Note: the PDK is modified. The flow below ran on IHP SG13G2 with a modified .lib file, in which the cells' delays, pin capacitances and power were randomly rescaled. The results are therefore not those of the original IHP SG13G2. The other PDK files (.lef, .gds, wire RC) are unchanged.

$ cat src/rtl/ins_fetch_queue.sv
// Fetch-side producer: fetches at pc, predicts next pc, and buffers {ins, pc, pred_taken, bht_id} for decode.
// Latency: fetch_done at cycle N with an empty queue gives deq_valid at N+1; bht_id1 is combinational from pc.
// Backpressure: fetch_req drops once the queue is full; rdy=0 freezes every register; flush empties and redirects.
module ins_fetch_queue #(
    parameter int DEPTH     = 16,
    parameter int BHT_IDX_W = 8
) (
    input  logic                 clk,
    input  logic                 rst,
    input  logic                 rdy,
    output logic                 fetch_req,
    output logic [31:0]          fetch_pc,
    input  logic                 fetch_done,
    input  logic [31:0]          fetch_ins,
    output logic [BHT_IDX_W-1:0] bht_id1,
    input  logic                 bht_get,
    output logic                 deq_valid,
    input  logic                 deq_ready,
    output logic [31:0]          deq_ins,
    output logic [31:0]          deq_pc,
    output logic                 deq_pred_taken,
    output logic [BHT_IDX_W-1:0] deq_bht_id,
    input  logic                 flush,
    input  logic [31:0]          flush_pc
);

    localparam int PTR_W = $clog2(DEPTH);
    localparam int CNT_W = PTR_W + 1;
    localparam logic [CNT_W-1:0] DEPTH_C = CNT_W'(DEPTH);

    localparam logic [6:0] OP_BRANCH = 7'b1100011;
    localparam logic [6:0] OP_JAL    = 7'b1101111;

    typedef enum logic {
        S_IDLE = 1'b0,
        S_WAIT = 1'b1
    } state_t;

    typedef struct packed {
        logic [31:0]          ins;
        logic [31:0]          pc;
        logic                 pred_taken;
        logic [BHT_IDX_W-1:0] bht_id;
    } entry_t;

    state_t             state_q, state_d;
    logic [31:0]        pc_q, pc_d;
    logic [PTR_W-1:0]   head_q, head_d;
    logic [PTR_W-1:0]   tail_q, tail_d;
    logic [CNT_W-1:0]   count_q, count_d;

    entry_t             mem_q [DEPTH];
    entry_t             wr_entry;
    logic               wr_en;

    logic               enq;
    logic               deq;
    logic [31:0]        imm_b;
    logic [31:0]        imm_j;
    logic [31:0]        next_pc;
    logic               pred_taken;

    assign fetch_req      = (state_q == S_WAIT);
    assign fetch_pc       = pc_q;
    assign bht_id1        = pc_q[BHT_IDX_W+1:2];
    assign deq_valid      = (count_q != '0);
    assign deq_ins        = mem_q[head_q].ins;
    assign deq_pc         = mem_q[head_q].pc;
    assign deq_pred_taken = mem_q[head_q].pred_taken;
    assign deq_bht_id     = mem_q[head_q].bht_id;

    assign enq = (state_q == S_WAIT) && fetch_done;
    assign deq = (count_q != '0) && deq_ready;

    // Static predictor: branches follow the BHT, JAL is always taken, everything else (JALR too) falls through.
    always_comb begin
        imm_b      = {{19{fetch_ins[31]}}, fetch_ins[31], fetch_ins[7], fetch_ins[30:25],
                      fetch_ins[11:8], 1'b0};
        imm_j      = {{11{fetch_ins[31]}}, fetch_ins[31], fetch_ins[19:12], fetch_ins[20],
                      fetch_ins[30:21], 1'b0};
        next_pc    = pc_q + 32'd4;
        pred_taken = 1'b0;
        if (fetch_ins[6:0] == OP_BRANCH) begin
            pred_taken = bht_get;
            if (bht_get) begin
                next_pc = pc_q + imm_b;
            end
        end else if (fetch_ins[6:0] == OP_JAL) begin
            pred_taken = 1'b1;
            next_pc    = pc_q + imm_j;
        end
        wr_entry = '{ins: fetch_ins, pc: pc_q, pred_taken: pred_taken, bht_id: bht_id1};
    end

    // Next-state: flush beats normal operation; rdy=0 leaves every _d equal to its _q.
    always_comb begin
        state_d = state_q;
        pc_d    = pc_q;
        head_d  = head_q;
        tail_d  = tail_q;
        count_d = count_q;
        wr_en   = 1'b0;
        if (rdy) begin
            if (flush) begin
                state_d = S_IDLE;
                pc_d    = flush_pc;
                head_d  = '0;
                tail_d  = '0;
                count_d = '0;
            end else begin
                if (enq) begin
                    wr_en  = 1'b1;
                    tail_d = tail_q + PTR_W'(1);
                    pc_d   = next_pc;
                end
                if (deq) begin
                    head_d = head_q + PTR_W'(1);
                end
                count_d = count_q + CNT_W'(enq) - CNT_W'(deq);
                case (state_q)
                    S_IDLE: begin
                        if (count_q < DEPTH_C) begin
                            state_d = S_WAIT;
                        end
                    end
                    S_WAIT: begin
                        // WAIT is only entered with a free slot, so one enqueue can at most fill the queue.
                        if (enq && !(count_d < DEPTH_C)) begin
                            state_d = S_IDLE;
                        end
                    end
                    default: state_d = S_IDLE;
                endcase
            end
        end
    end

    // Control registers with synchronous reset.
    always_ff @(posedge clk) begin
        if (rst) begin
            state_q <= S_IDLE;
            pc_q    <= '0;
            head_q  <= '0;
            tail_q  <= '0;
            count_q <= '0;
        end else begin
            state_q <= state_d;
            pc_q    <= pc_d;
            head_q  <= head_d;
            tail_q  <= tail_d;
            count_q <= count_d;
        end
    end

    // Entry storage; contents need no reset because deq_* are ignored while the queue is empty.
    always_ff @(posedge clk) begin
        if (!rst && wr_en) begin
            mem_q[tail_q] <= wr_entry;
        end
    end

endmodule

$ cat config.mk
export PLATFORM = ihp-sg13g2
export DESIGN_NAME = ins_fetch_queue
export DESIGN_NICKNAME = d
export VERILOG_FILES = /design/src/rtl/ins_fetch_queue.sv
export SDC_FILE = /design/constraint.sdc
export NUM_CORES = 1
export LEC_CHECK = 0
export BUFFER_PORTS_ARGS = -buffer_cell sg13g2_buf_2
export CAP_MARGIN = 10
export CELL_PAD_IN_SITES_DETAIL_PLACEMENT = 0
export CELL_PAD_IN_SITES_GLOBAL_PLACEMENT = 1
export CORE_ASPECT_RATIO = 1.25
export CORE_MARGIN = 20
export CORE_UTILIZATION = 34
export CTS_CLUSTER_DIAMETER = 80
export DETAILED_ROUTE_END_ITERATION = 7
export LIB_FILES = /design/modified/sg13g2_stdcell_typ_1p20V_25C.lib
export MAX_ROUTING_LAYER = Metal4
export PLACE_DENSITY = 0.68
export SYNTH_ARGS = -nofsm -noshare
export SYNTH_HDL_FRONTEND = slang
export SYNTH_SLANG_ARGS = --single-unit
export TNS_END_PERCENT = 100
$ cat constraint.sdc
create_clock -name clk -period 4.2 [get_ports clk]
set_input_delay 0 -clock clk [delete_from_list [all_inputs] [get_ports clk]]
set_output_delay 0 -clock clk [all_outputs]
set_load 0.005 [all_outputs]
$ cat ihp-sg13g2_excerpts/config.mk
# Excerpt of ihp-sg13g2/config.mk
# The design's config.mk overrides what is set with ?=.
export DONT_USE_CELLS += \
sg13g2_lgcp_1 \
sg13g2_sighold \
sg13g2_slgcp_1 \
sg13g2_dfrbp_2
export CORE_MARGIN ?= 17.5
export PLACE_DENSITY ?= 0.65
export MIN_ROUTING_LAYER    ?= Metal2
export MAX_ROUTING_LAYER    ?= Metal5
$ cat ihp-sg13g2_excerpts/tech.lef
# Excerpt of ihp-sg13g2/lef/sg13g2_tech.lef
LAYER Metal1
  TYPE ROUTING ;
  DIRECTION HORIZONTAL ;
  PITCH 0.42 ;
  WIDTH 0.16 ;
END Metal1
LAYER Metal2
  TYPE ROUTING ;
  DIRECTION VERTICAL ;
  PITCH 0.48 ;
  WIDTH 0.20 ;
END Metal2
LAYER Metal3
  TYPE ROUTING ;
  DIRECTION HORIZONTAL ;
  PITCH 0.42 ;
  WIDTH 0.20 ;
END Metal3
LAYER Metal4
  TYPE ROUTING ;
  DIRECTION VERTICAL ;
  PITCH 0.48 ;
  WIDTH 0.20 ;
END Metal4
LAYER Metal5
  TYPE ROUTING ;
  DIRECTION HORIZONTAL ;
  PITCH 0.42 ;
  WIDTH 0.20 ;
END Metal5
# Excerpt of ihp-sg13g2/lef/sg13g2_stdcell.lef
SITE CoreSite
  CLASS CORE ;
  SIZE 0.48 BY 3.78 ;
END CoreSite
$ cat ihp-sg13g2_excerpts/setRC.tcl
# Excerpt of ihp-sg13g2/setRC.tcl
# Resistance in kohm and capacitance in pF, per um of wire. Final timing uses extracted values instead.
set_layer_rc -layer Metal2 -resistance 2.53519E-03 -capacitance 1.69121E-04
set_layer_rc -layer Metal3 -resistance 1.54329E-03 -capacitance 1.82832E-04
set_layer_rc -layer Metal4 -resistance 6.31424E-04 -capacitance 1.66454E-04
set_layer_rc -layer Metal5 -resistance 6.84051E-04 -capacitance 8.57431E-05
set_wire_rc -signal -resistance 2.07259E-03 -capacitance 1.73072E-04
set_wire_rc -clock -resistance 2.48603E-03 -capacitance 1.44812E-04
$ cat ihp-sg13g2_excerpts/modified/cells.lib
/* modified .lib (not the original values) */
/* An excerpt, not the whole library; the values are the modified ones that the flow read. Cells:
   for some kinds of gate, the type with the most instances after synthesis. Some cells of the worst
   setup path after synthesis are included. Some of that path's arcs have their delay table, with
   only the index points near the path's slews and loads. Of an arc's conditions, only those that
   set its delay on the path are kept. Further tables are examples, with their first few index
   points only. Everything else is left out. */
/* /design/modified/sg13g2_stdcell_typ_1p20V_25C.lib (modified) */
library (sg13g2_stdcell_typ_1p20V_25C) {
  delay_model : table_lookup;
  capacitive_load_unit (1,pf);
  leakage_power_unit : "1pW";
  time_unit : "1ns";
  voltage_unit : "1V";
  input_threshold_pct_fall : 50;
  input_threshold_pct_rise : 50;
  nom_voltage : 1.2;
  output_threshold_pct_fall : 50;
  output_threshold_pct_rise : 50;
  slew_lower_threshold_pct_fall : 20;
  slew_lower_threshold_pct_rise : 20;
  slew_upper_threshold_pct_fall : 80;
  slew_upper_threshold_pct_rise : 80;
  power_lut_template (POWER_7x7ds1) {
    variable_1 : input_transition_time;
    variable_2 : total_output_net_capacitance;
  }
  lu_table_template (TIMING_DELAY_7x7ds1) {
    variable_1 : input_net_transition;
    variable_2 : total_output_net_capacitance;
  }
  power_lut_template (passive_POWER_7x1ds1) {
    variable_1 : input_transition_time;
  }
  cell (sg13g2_a21oi_1) {
    area : 9.072;
    cell_leakage_power : 43.5013;
    pin (Y) {
      direction : "output";
      function : "!((A1*A2)+B1)";
      max_capacitance : 0.3;
    }
    pin (A1) {
      direction : "input";
      capacitance : 0.00340573;
    }
    pin (A2) {
      direction : "input";
      capacitance : 0.00344592;
    }
    pin (B1) {
      direction : "input";
      capacitance : 0.00325247;
    }
  }
  cell (sg13g2_a221oi_1) {
    area : 14.5152;
    pin (Y) {
      direction : "output";
      function : "!((A1*A2)+(B1*B2)+C1)";
      max_capacitance : 0.3;
      timing () {
        related_pin : "B2";
        timing_sense : negative_unate;
        timing_type : combinational;
        when : "(A1 * !A2 * B1 * !C1)";
        cell_rise (TIMING_DELAY_7x7ds1) {
          index_1 ("0.0186, 0.0966");
          index_2 ("0.001, 0.0234");
          values ( \
            "0.101969, 0.291555", \
            "0.129454, 0.320711" \
          );
        }
      }
    }
    pin (A1) {
      direction : "input";
      capacitance : 0.0033522;
    }
    pin (A2) {
      direction : "input";
      capacitance : 0.00339279;
    }
    pin (B1) {
      direction : "input";
      capacitance : 0.00330472;
    }
    pin (B2) {
      direction : "input";
      capacitance : 0.00341327;
    }
    pin (C1) {
      direction : "input";
      capacitance : 0.00322717;
    }
  }
  cell (sg13g2_and2_1) {
    area : 9.072;
    cell_leakage_power : 59.1723;
    pin (X) {
      direction : "output";
      function : "(A*B)";
      max_capacitance : 0.3;
    }
    pin (A) {
      direction : "input";
      capacitance : 0.00312735;
    }
    pin (B) {
      direction : "input";
      capacitance : 0.00311943;
    }
  }
  cell (sg13g2_and4_1) {
    area : 14.5152;
    pin (X) {
      direction : "output";
      function : "(A*B*C*D)";
      max_capacitance : 0.3;
      timing () {
        related_pin : "B";
        timing_sense : positive_unate;
        timing_type : combinational;
        cell_fall (TIMING_DELAY_7x7ds1) {
          index_1 ("0.0186, 0.0966, 0.174");
          index_2 ("0.001, 0.0234");
          values ( \
            "0.086974, 0.159647", \
            "0.134229, 0.208189", \
            "0.16563, 0.241736" \
          );
        }
      }
    }
    pin (A) {
      direction : "input";
      capacitance : 0.00291482;
    }
    pin (B) {
      direction : "input";
      capacitance : 0.00306982;
    }
    pin (C) {
      direction : "input";
      capacitance : 0.00306416;
    }
    pin (D) {
      direction : "input";
      capacitance : 0.00307395;
    }
  }
  cell (sg13g2_buf_1) {
    area : 7.2576;
    cell_leakage_power : 68.3965;
    pin (X) {
      direction : "output";
      function : "A";
      max_capacitance : 0.3;
      internal_power () {
        related_pin : "A";
        rise_power (POWER_7x7ds1) {
          index_1 ("0.0186, 0.0966");
          index_2 ("0.001, 0.0234");
          values ( \
            "0.00354294, 0.00379714", \
            "0.00337469, 0.00358305" \
          );
        }
      }
    }
    pin (A) {
      direction : "input";
      capacitance : 0.00212759;
    }
  }
  cell (sg13g2_buf_16) {
    area : 45.36;
    pin (X) {
      direction : "output";
      function : "A";
      max_capacitance : 4.8;
      timing () {
        related_pin : "A";
        timing_sense : positive_unate;
        timing_type : combinational;
        cell_fall (TIMING_DELAY_7x7ds1) {
          index_1 ("0.0186, 0.0966");
          index_2 ("0.001, 0.3744");
          values ( \
            "0.0700664, 0.143812", \
            "0.111174, 0.186356" \
          );
        }
      }
    }
    pin (A) {
      direction : "input";
      capacitance : 0.0160269;
    }
  }
  cell (sg13g2_dfrbpq_1) {
    area : 48.9888;
    cell_leakage_power : 234.837;
    pin (Q) {
      direction : "output";
      function : "IQ";
      max_capacitance : 0.3;
      timing () {
        related_pin : "CLK";
        timing_sense : non_unate;
        timing_type : rising_edge;
        cell_fall (TIMING_DELAY_7x7ds1) {
          index_1 ("0.0186, 0.0966");
          index_2 ("0.001, 0.0234, 0.039");
          values ( \
            "0.231428, 0.313677, 0.365596", \
            "0.287841, 0.370279, 0.422404" \
          );
        }
      }
    }
    pin (CLK) {
      direction : "input";
      capacitance : 0.00285277;
      internal_power () {
        rise_power (passive_POWER_7x1ds1) {
          index_1 ("0.0186, 0.0966");
          values ( \
            "0.00751182, 0.00724914" \
          );
        }
      }
    }
    pin (D) {
      direction : "input";
      capacitance : 0.00146221;
    }
    pin (RESET_B) {
      direction : "input";
      capacitance : 0.00523926;
    }
    ff (IQ,IQN) {
      clear : "RESET_B'";
      clocked_on : "CLK";
      next_state : "D";
    }
  }
  cell (sg13g2_inv_1) {
    area : 5.4432;
    cell_leakage_power : 22.0511;
    pin (Y) {
      direction : "output";
      function : "!(A)";
      max_capacitance : 0.3;
      timing () {
        related_pin : "A";
        timing_sense : negative_unate;
        timing_type : combinational;
        cell_rise (TIMING_DELAY_7x7ds1) {
          index_1 ("0.0186, 0.0966, 0.174");
          index_2 ("0.001, 0.0234, 0.039");
          values ( \
            "0.0199478, 0.08235, 0.124293", \
            "0.0386384, 0.123558, 0.167172", \
            "0.0479755, 0.156199, 0.2049" \
          );
        }
      }
    }
    pin (A) {
      direction : "input";
      capacitance : 0.00289612;
    }
  }
  cell (sg13g2_mux2_1) {
    area : 18.144;
    cell_leakage_power : 88.682;
    pin (X) {
      direction : "output";
      function : "(!S*A0)+(S*A1)";
      max_capacitance : 0.3;
      timing () {
        related_pin : "A0";
        timing_sense : positive_unate;
        timing_type : combinational;
        cell_rise (TIMING_DELAY_7x7ds1) {
          index_1 ("0.0186, 0.0966");
          index_2 ("0.001, 0.0234, 0.039");
          values ( \
            "0.0917597, 0.173782, 0.225339", \
            "0.133007, 0.215416, 0.267085" \
          );
        }
      }
      internal_power () {
        related_pin : "S";
        rise_power (POWER_7x7ds1) {
          index_1 ("0.0186, 0.0966, 0.174");
          index_2 ("0.001, 0.0234, 0.039");
          values ( \
            "0.00807833, 0.00841706, 0.00844153", \
            "0.00799703, 0.00831859, 0.00837057", \
            "0.00796926, 0.00822781, 0.00828263" \
          );
        }
      }
    }
    pin (A0) {
      direction : "input";
      capacitance : 0.0025303;
    }
    pin (A1) {
      direction : "input";
      capacitance : 0.002625;
    }
    pin (S) {
      direction : "input";
      capacitance : 0.00459578;
    }
  }
  cell (sg13g2_nand2_1) {
    area : 7.2576;
    cell_leakage_power : 42.2477;
    pin (Y) {
      direction : "output";
      function : "!(A*B)";
      max_capacitance : 0.3;
    }
    pin (A) {
      direction : "input";
      capacitance : 0.00392486;
    }
    pin (B) {
      direction : "input";
      capacitance : 0.00405024;
    }
  }
  cell (sg13g2_nand3_1) {
    area : 9.072;
    pin (Y) {
      direction : "output";
      function : "!(A*B*C)";
      max_capacitance : 0.3;
      timing () {
        related_pin : "C";
        timing_sense : negative_unate;
        timing_type : combinational;
        cell_fall (TIMING_DELAY_7x7ds1) {
          index_1 ("0.0186, 0.0966");
          index_2 ("0.001, 0.0234");
          values ( \
            "0.0777255, 0.261818", \
            "0.112734, 0.304318" \
          );
        }
      }
    }
    pin (A) {
      direction : "input";
      capacitance : 0.00391649;
    }
    pin (B) {
      direction : "input";
      capacitance : 0.00409291;
    }
    pin (C) {
      direction : "input";
      capacitance : 0.00405167;
    }
  }
  cell (sg13g2_nor2_1) {
    area : 7.2576;
    cell_leakage_power : 38.974;
    pin (Y) {
      direction : "output";
      function : "!(A+B)";
      max_capacitance : 0.3;
    }
    pin (A) {
      direction : "input";
      capacitance : 0.00301027;
    }
    pin (B) {
      direction : "input";
      capacitance : 0.00288987;
    }
  }
  cell (sg13g2_nor4_2) {
    area : 21.7728;
    pin (Y) {
      direction : "output";
      function : "!(A+B+C+D)";
      max_capacitance : 0.6;
      timing () {
        related_pin : "B";
        timing_sense : negative_unate;
        timing_type : combinational;
        cell_rise (TIMING_DELAY_7x7ds1) {
          index_1 ("0.0186, 0.0966, 0.174");
          index_2 ("0.001, 0.0468");
          values ( \
            "0.114914, 0.411706", \
            "0.142314, 0.440541", \
            "0.160147, 0.463473" \
          );
        }
      }
    }
    pin (A) {
      direction : "input";
      capacitance : 0.00570129;
    }
    pin (B) {
      direction : "input";
      capacitance : 0.00565999;
    }
    pin (C) {
      direction : "input";
      capacitance : 0.00561534;
    }
    pin (D) {
      direction : "input";
      capacitance : 0.00547863;
    }
  }
  cell (sg13g2_o21ai_1) {
    area : 9.072;
    cell_leakage_power : 83.5824;
    pin (Y) {
      direction : "output";
      function : "!((A1+A2)*B1)";
      max_capacitance : 0.3;
      timing () {
        related_pin : "A1";
        timing_sense : negative_unate;
        timing_type : combinational;
        cell_rise (TIMING_DELAY_7x7ds1) {
          index_1 ("0.0186, 0.0966");
          index_2 ("0.001, 0.0234, 0.039");
          values ( \
            "0.0989254, 0.330968, 0.489856", \
            "0.141115, 0.378927, 0.538235" \
          );
        }
      }
    }
    pin (A1) {
      direction : "input";
      capacitance : 0.00374242;
    }
    pin (A2) {
      direction : "input";
      capacitance : 0.00370807;
    }
    pin (B1) {
      direction : "input";
      capacitance : 0.00356269;
    }
  }
  cell (sg13g2_or2_1) {
    area : 9.072;
    cell_leakage_power : 39.0643;
    pin (X) {
      direction : "output";
      function : "(A+B)";
      max_capacitance : 0.3;
    }
    pin (A) {
      direction : "input";
      capacitance : 0.00269094;
    }
    pin (B) {
      direction : "input";
      capacitance : 0.00250386;
    }
  }
  cell (sg13g2_or3_1) {
    area : 12.7008;
    pin (X) {
      direction : "output";
      function : "(A+B+C)";
      max_capacitance : 0.3;
      timing () {
        related_pin : "C";
        timing_sense : positive_unate;
        timing_type : combinational;
        cell_rise (TIMING_DELAY_7x7ds1) {
          index_1 ("0.0966, 0.174");
          index_2 ("0.001, 0.0234, 0.039");
          values ( \
            "0.154721, 0.266646, 0.339192", \
            "0.192751, 0.306654, 0.379591" \
          );
        }
      }
    }
    pin (A) {
      direction : "input";
      capacitance : 0.00282771;
    }
    pin (B) {
      direction : "input";
      capacitance : 0.00275512;
    }
    pin (C) {
      direction : "input";
      capacitance : 0.00261936;
    }
  }
  cell (sg13g2_tiehi) {
    area : 7.2576;
    cell_leakage_power : 42.3883;
    pin (L_HI) {
      direction : "output";
      function : "1";
    }
  }
  cell (sg13g2_xnor2_1) {
    area : 14.5152;
    cell_leakage_power : 68.1684;
    pin (Y) {
      direction : "output";
      function : "!(A^B)";
      max_capacitance : 0.3;
      timing () {
        related_pin : "B";
        timing_sense : positive_unate;
        timing_type : combinational;
        when : "A";
        cell_rise (TIMING_DELAY_7x7ds1) {
          index_1 ("0.0966, 0.174");
          index_2 ("0.001, 0.0234");
          values ( \
            "0.128424, 0.215887", \
            "0.155749, 0.244357" \
          );
        }
      }
    }
    pin (A) {
      direction : "input";
      capacitance : 0.00775807;
    }
    pin (B) {
      direction : "input";
      capacitance : 0.00702187;
    }
  }
}
Results with the modified .lib:
Cells and area after synthesis, for the excerpt's cell types.
Cells by type: dfrbpq_1 (count 1090, area of all instances 53397.8 um^2); mux2_1 (count 910, area of all instances 16511.0 um^2); buf_1 (count 418, area of all instances 3033.7 um^2); nand2_1 (count 249, area of all instances 1807.1 um^2); o21ai_1 (count 240, area of all instances 2177.3 um^2); nor2_1 (count 129, area of all instances 936.2 um^2); a21oi_1 (count 80, area of all instances 725.8 um^2); nand3_1 (count 48, area of all instances 435.5 um^2); xnor2_1 (count 47, area of all instances 682.2 um^2); and2_1 (count 36, area of all instances 326.6 um^2); a221oi_1 (count 32, area of all instances 464.5 um^2); inv_1 (count 30, area of all instances 163.3 um^2); or2_1 (count 14, area of all instances 127.0 um^2); and4_1 (count 12, area of all instances 174.2 um^2); or3_1 (count 11, area of all instances 139.7 um^2); buf_16 (count 4, area of all instances 181.4 um^2); nor4_2 (count 4, area of all instances 87.1 um^2); tiehi (count 1, area of all instances 7.3 um^2); other types (24) (count 621, area of all instances 15947.3 um^2); total (count 3976, area of all instances 97324.9 um^2).

Worst setup path after synthesis, arc by arc. No wires, ideal clock.

Path type: reg2reg. Clock arrival at the launching flip-flop: 0.0000 ns.

Arc by arc: dfrbpq_1 (arc CLK -> Q, transitions rise -> fall, input slew 0.0000 ns, load 0.0150 pF, cell delay 0.2694 ns, arrival at the output 0.2694 ns); buf_8 (arc A -> X, transitions fall -> fall, input slew 0.0820 ns, load 0.0359 pF, cell delay 0.1174 ns, arrival at the output 0.3868 ns); o21ai_1 (arc A1 -> Y, transitions fall -> rise, input slew 0.0343 ns, load 0.0027 pF, cell delay 0.1254 ns, arrival at the output 0.5122 ns); or3_1 (arc C -> X, transitions rise -> rise, input slew 0.0967 ns, load 0.0031 pF, cell delay 0.1653 ns, arrival at the output 0.6775 ns); and4_1 (arc B -> X, transitions rise -> rise, input slew 0.0452 ns, load 0.0082 pF, cell delay 0.2071 ns, arrival at the output 0.8846 ns); buf_8 (arc A -> X, transitions rise -> rise, input slew 0.0741 ns, load 0.0184 pF, cell delay 0.0996 ns, arrival at the output 0.9841 ns); nand3_1 (arc C -> Y, transitions rise -> fall, input slew 0.0281 ns, load 0.0033 pF, cell delay 0.1013 ns, arrival at the output 1.0854 ns); buf_4 (arc A -> X, transitions fall -> fall, input slew 0.0818 ns, load 0.0213 pF, cell delay 0.1188 ns, arrival at the output 1.2041 ns); a221oi_1 (arc A2 -> Y, transitions fall -> rise, input slew 0.0368 ns, load 0.0065 pF, cell delay 0.1662 ns, arrival at the output 1.3704 ns); o21ai_1 (arc A1 -> Y, transitions rise -> fall, input slew 0.1441 ns, load 0.0099 pF, cell delay 0.1892 ns, arrival at the output 1.5595 ns); and4_1 (arc B -> X, transitions fall -> fall, input slew 0.1315 ns, load 0.0054 pF, cell delay 0.1631 ns, arrival at the output 1.7226 ns); or3_1 (arc B -> X, transitions fall -> fall, input slew 0.0441 ns, load 0.0079 pF, cell delay 0.2680 ns, arrival at the output 1.9907 ns); buf_8 (arc A -> X, transitions fall -> fall, input slew 0.0820 ns, load 0.0468 pF, cell delay 0.1217 ns, arrival at the output 2.1123 ns); buf_16 (arc A -> X, transitions fall -> fall, input slew 0.0386 ns, load 0.0369 pF, cell delay 0.0878 ns, arrival at the output 2.2001 ns); a221oi_1 (arc B2 -> Y, transitions fall -> rise, input slew 0.0261 ns, load 0.0070 pF, cell delay 0.1559 ns, arrival at the output 2.3560 ns); xnor2_1 (arc B -> Y, transitions rise -> rise, input slew 0.1495 ns, load 0.0033 pF, cell delay 0.1561 ns, arrival at the output 2.5121 ns); a221oi_1 (arc B1 -> Y, transitions rise -> fall, input slew 0.1013 ns, load 0.0057 pF, cell delay 0.0957 ns, arrival at the output 2.6078 ns); nor4_2 (arc B -> Y, transitions fall -> rise, input slew 0.0823 ns, load 0.0014 pF, cell delay 0.1402 ns, arrival at the output 2.7480 ns).

Arrival: 2.7480 ns. Required time: 3.9949 ns. Path slack: 1.2469 ns.

Results with the modified .lib:
==> summary.md <==
| Metric | Value |
|---|---|
| Result of the run | `finished with violations` |
| Violated checks | `max-fanout violations` |
| Switching power as a share of total power | `0.222` |
| CP Depth | `12` |
| Hold Crit Start | `flush_pc[17]` |
| Fraction of the mapped netlist area in compound gates | `0.0411` |
| Cell count after synthesis | `3976` |
| Element type at the critical path end | `register` |
| Power density cells | `158 nW/um2` |
| Worst Tran Pin Value | `1.02 ns` |
| Max-slew violations | `0` |
| DRC marker count from the first detailed-route iteration | `1666` |
| Worst setup slack for register-to-register paths | `0.32 ns` |
| Global-route track usage on Metal3 | `0.147` |
| I/O pin count | `186` |
| Number of buffers added on ports | `185` |
| Detail Placement HPWL | `169 mm` |
| Overall fraction of global-route tracks in use | `0.117` |
| Area contributors post-synth | `sg13g2_dfrbpq_1, sg13g2_mux2_1, sg13g2_mux4_1, sg13g2_buf_1, sg13g2_o21ai_1` |
| Final hold viol count | `0` |
| Die extent in y | `638 um` |
| RD Place Congestion | `0.620` |
| Net count, final | `5677` |
| Detailed-routing iteration count for the pre-antenna-repair pass | `7` |
| Worst reg-to-reg path cell count | `12` |
| Die Outline Area | `331000 um2` |
| Critical path class | `reg2reg` |
| CP Max Fanout | `8` |
| WP data required | `4.49 ns` |
| Number of buffers created by CTS | `189` |
| Total clock sinks | `1090` |
| Largest net degree at the start of global routing | `17` |
| Count leader, synth | `sg13g2_dfrbpq_1` |
| Number of levels the H-tree was split into | `5` |
| Flip-flop and latch count after synthesis | `1090` |
| Net Switching | `4.11 mW` |
| Final critical-path share of the clock period | `0.924` |
| Clock tree skew after final layout | `0.0181 ns` |
| Most numerous cell types in the synthesized netlist | `sg13g2_dfrbpq_1, sg13g2_mux2_1, sg13g2_buf_1` |
| Main combinational cell family by area after synthesis | `multiplexers` |
| Worst Hold Depth | `4` |
| Average vias per placed instance | `6.20` |
| Buffer and inverter count on the worst path | `0` |
| Number of standard-cell rows in the floorplan | `157` |
| Area of the core | `284000 um2` |
| CTS tree | `done` |
| Reg2reg start | `fetch_pc[4]$_SDFFE_PP0P_` |
| Initial antenna violation count | `0` |
| Yosys top cell area share | `0.549` |
| Total number of vias | `34.9k` |
| Pleak | `7790 nW` |
| GR Util Metal4 | `0.000886` |
| Number of distinct standard cells referenced by the synthesized netlist | `42` |
| Bufs on Longest Clock Path | `4` |
| Peak clock frequency supported by timing | `258 MHz` |
| Critical path startpoint category | `register` |
| Share of total power in combinational logic | `0.056` |
| Avg Inst Size Synth | `24.5 um2` |
| Worst path max stage delay | `0.57 ns` |
| Wire length of the first global-routing pass | `319 mm` |
| Cell type group with the largest total delay on the critical path | `simple AND/OR/NAND/NOR gates` |
| Residual overflow from global routing | `0` |
| Simple-gate share of the synthesized area | `0.0561` |
| Metal2 Track Usage GR | `0.197` |
| Cell Area, Synth | `97300 um2` |
| RR Endpoint | `fetch_pc[29]$_SDFFE_PP0P_` |
| Vias in the first global route | `38.0k` |
| Per-cell routed wire length | `39.4 um` |
| Clock-pin slew reported for the worst setup and hold paths after clock tree synthesis | `0.03 ns` |
| Initial core utilization | `0.343` |
| Number of failing setup endpoints in the final timing report | `0` |
| Worst-case vdd ir drop | `0.00475 V` |
| Die Span X | `519 um` |
| Primary FF master, synth | `sg13g2_dfrbpq_1` |
| Total negative slack | `0 ns` |
| Yosys Warn Count | `1` |
| Layer with the highest usage | `Metal2` |
| Unrepaired setup endpoints after global routing | `no` |
| Remaining max-slew budget at the tightest pin | `0.593` |
| Series of cell instances along the critical path | `and3_1, and4_1, nand4_1, or2_1, nor3_1, and2_1, nand2_1, xor2_1, o21ai_1, a221oi_1, or3_1, a21oi_1` |
| Final critical-path required period | `3.88 ns` |
| Total wirelength of the detailed-routed design | `222 mm` |
| Antenna Nets Post-Route | `0` |
| Part of the total power dissipated in sequential elements | `0.526` |
| Worst Hold Class | `in2reg` |
| Sequential fraction of the synthesis area | `0.549` |
| Max-cap violation count | `0` |
| Post-synthesis xor/xnor area fraction | `0.0113` |
| Clock latency reported for the late side of the worst-skew pair | `0.48 ns` |
| Finished Core Util | `0.414` |
| Share of cell area taken by muxes after synthesis | `0.297` |
| Cell taking the most area after synthesis | `sg13g2_dfrbpq_1` |
| Clock network fraction of total power | `0.419` |
| Slowest library cell on the worst path | `sg13g2_nand4_1` |
| DRC violations left | `0` |
| Area growth, synth to finish | `20.7%` |
| Cell chosen for the clock root | `sg13g2_buf_16` |
| Worst EP arrival | `4.16 ns` |
| Fraction of layout instances using a drive strength above 1 | `0.0826` |
| Worst-case hold path end point | `fetch_pc[17]$_SDFFE_PP0P_` |
| Internal Pwr Total | `14.4 mW` |
| Number of well taps | `0` |
| Max-fanout violation count | `2` |
==> per-stage QoR <==
step,power [mW],instance area (um2),hold WS [ns],setup WS [ns],cells
floorplan,10.5,105000,0.152,1.25,5065
global placement,10.8,107000,0.246,0.236,5340
detailed placement,10.8,107000,0.254,0.165,5340
CTS,18.6,117000,0.00131,0.154,5620
global route,19.1,117000,0.0235,0.0510,5628
finish,18.6,117000,0.0757,0.321,5630
==> cells in the final DEF (no fill, tap or decap), types with 80 or more instances in the layout <==
cell type / count
sg13g2_a21oi_1: 80
sg13g2_buf_1: 544
sg13g2_buf_16: 202
sg13g2_buf_2: 229
sg13g2_dfrbpq_1: 1090
sg13g2_mux2_1: 910
sg13g2_mux4_1: 325
sg13g2_nand2_1: 249
sg13g2_nor2_1: 129
sg13g2_o21ai_1: 240
sg13g2_tiehi: 1090
==> repair_timing <==
action                                  in CTS  in global routing
endpoints found under the setup margin       0                  8
setup buffers                                0                  8
hold buffers                                67                  0
resized for setup                            0                  1
hold endpoints to repair                   239                  0
==> power groups by stage <==
stage / Clock [mW] / Sequential (mW) / Combinational (mW)
4_1_cts: 7.83 / 9.75 / 1.04
3_3_place_gp: 0 / 9.83 / 1.01
2_1_floorplan: 0 / 9.81 / 0.661
3_5_place_dp: 0 / 9.84 / 1.00
5_1_grt: 8.21 / 9.76 / 1.16
6_report: 7.77 / 9.75 / 1.03
==> state kept, by name, summed over array words and instances, names as in the netlist, named ones only <==
signal	cells
count_q	5
fetch_req	1
tail_q	4
fetch_pc	32
mem_q	1040
head_q	4
==> routing by layer <==
metal | share of wire | wire length, um | vias to the layer above
Metal1 | - | - | 17900
Metal2 | 0.51 | 113000 | 16600
Metal3 | 0.47 | 105000 | 479
Metal4 | 0.016 | 3620 | 0
Metal5 | 0 | 0 | -
==> worst reg2reg max path, stage delays in order, from the launching register on <==
cell and delay, ns:
sg13g2_dfrbpq_1 0.44, sg13g2_and3_1 0.34, sg13g2_and4_1 0.39, sg13g2_nand4_1 0.57, sg13g2_or2_1 0.49, sg13g2_nor3_1 0.31
sg13g2_and2_1 0.27, sg13g2_nand2_1 0.14, sg13g2_xor2_1 0.16, sg13g2_o21ai_1 0.16, sg13g2_a221oi_1 0.08, sg13g2_or3_1 0.27
sg13g2_a21oi_1 0.08
==> final cells by class <==
cell class | instances | area [um2]
timing repair buffer | 846 | 7220
multi-input combinational | 2358 | 39500
clock buffer | 206 | 9260
fill | 16500 | 166000
clock inverter | 7 | 47.2
inverter | 31 | 171
sequential | 1090 | 53400
antenna | 2 | 10.9
tie | 1090 | 7910
==> kinds of logic after synthesis <==
family,after synthesis
simple gates,640
compound gates,406
flops,1090
mux,1236
other cells,1
buf+inv,527
xor+xnor,76
==> worst max path at each step <==
stage / start / endpoint / slack (ns)
after floorplan: fetch_pc[3]$_SDFFE_PP0P_ / fetch_pc[30]$_SDFFE_PP0P_ / 1.25
after global placement: fetch_pc[8]$_SDFFE_PP0P_ / fetch_pc[30]$_SDFFE_PP0P_ / 0.24
after detailed placement: fetch_pc[8]$_SDFFE_PP0P_ / fetch_pc[30]$_SDFFE_PP0P_ / 0.17
after CTS: fetch_pc[8]$_SDFFE_PP0P_ / fetch_pc[30]$_SDFFE_PP0P_ / 0.15
after global routing: fetch_pc[8]$_SDFFE_PP0P_ / fetch_pc[24]$_SDFFE_PP0P_ / 0.05
final: fetch_pc[4]$_SDFFE_PP0P_ / fetch_pc[29]$_SDFFE_PP0P_ / 0.32
No activity file was read; power rests on OpenSTA's default activity.
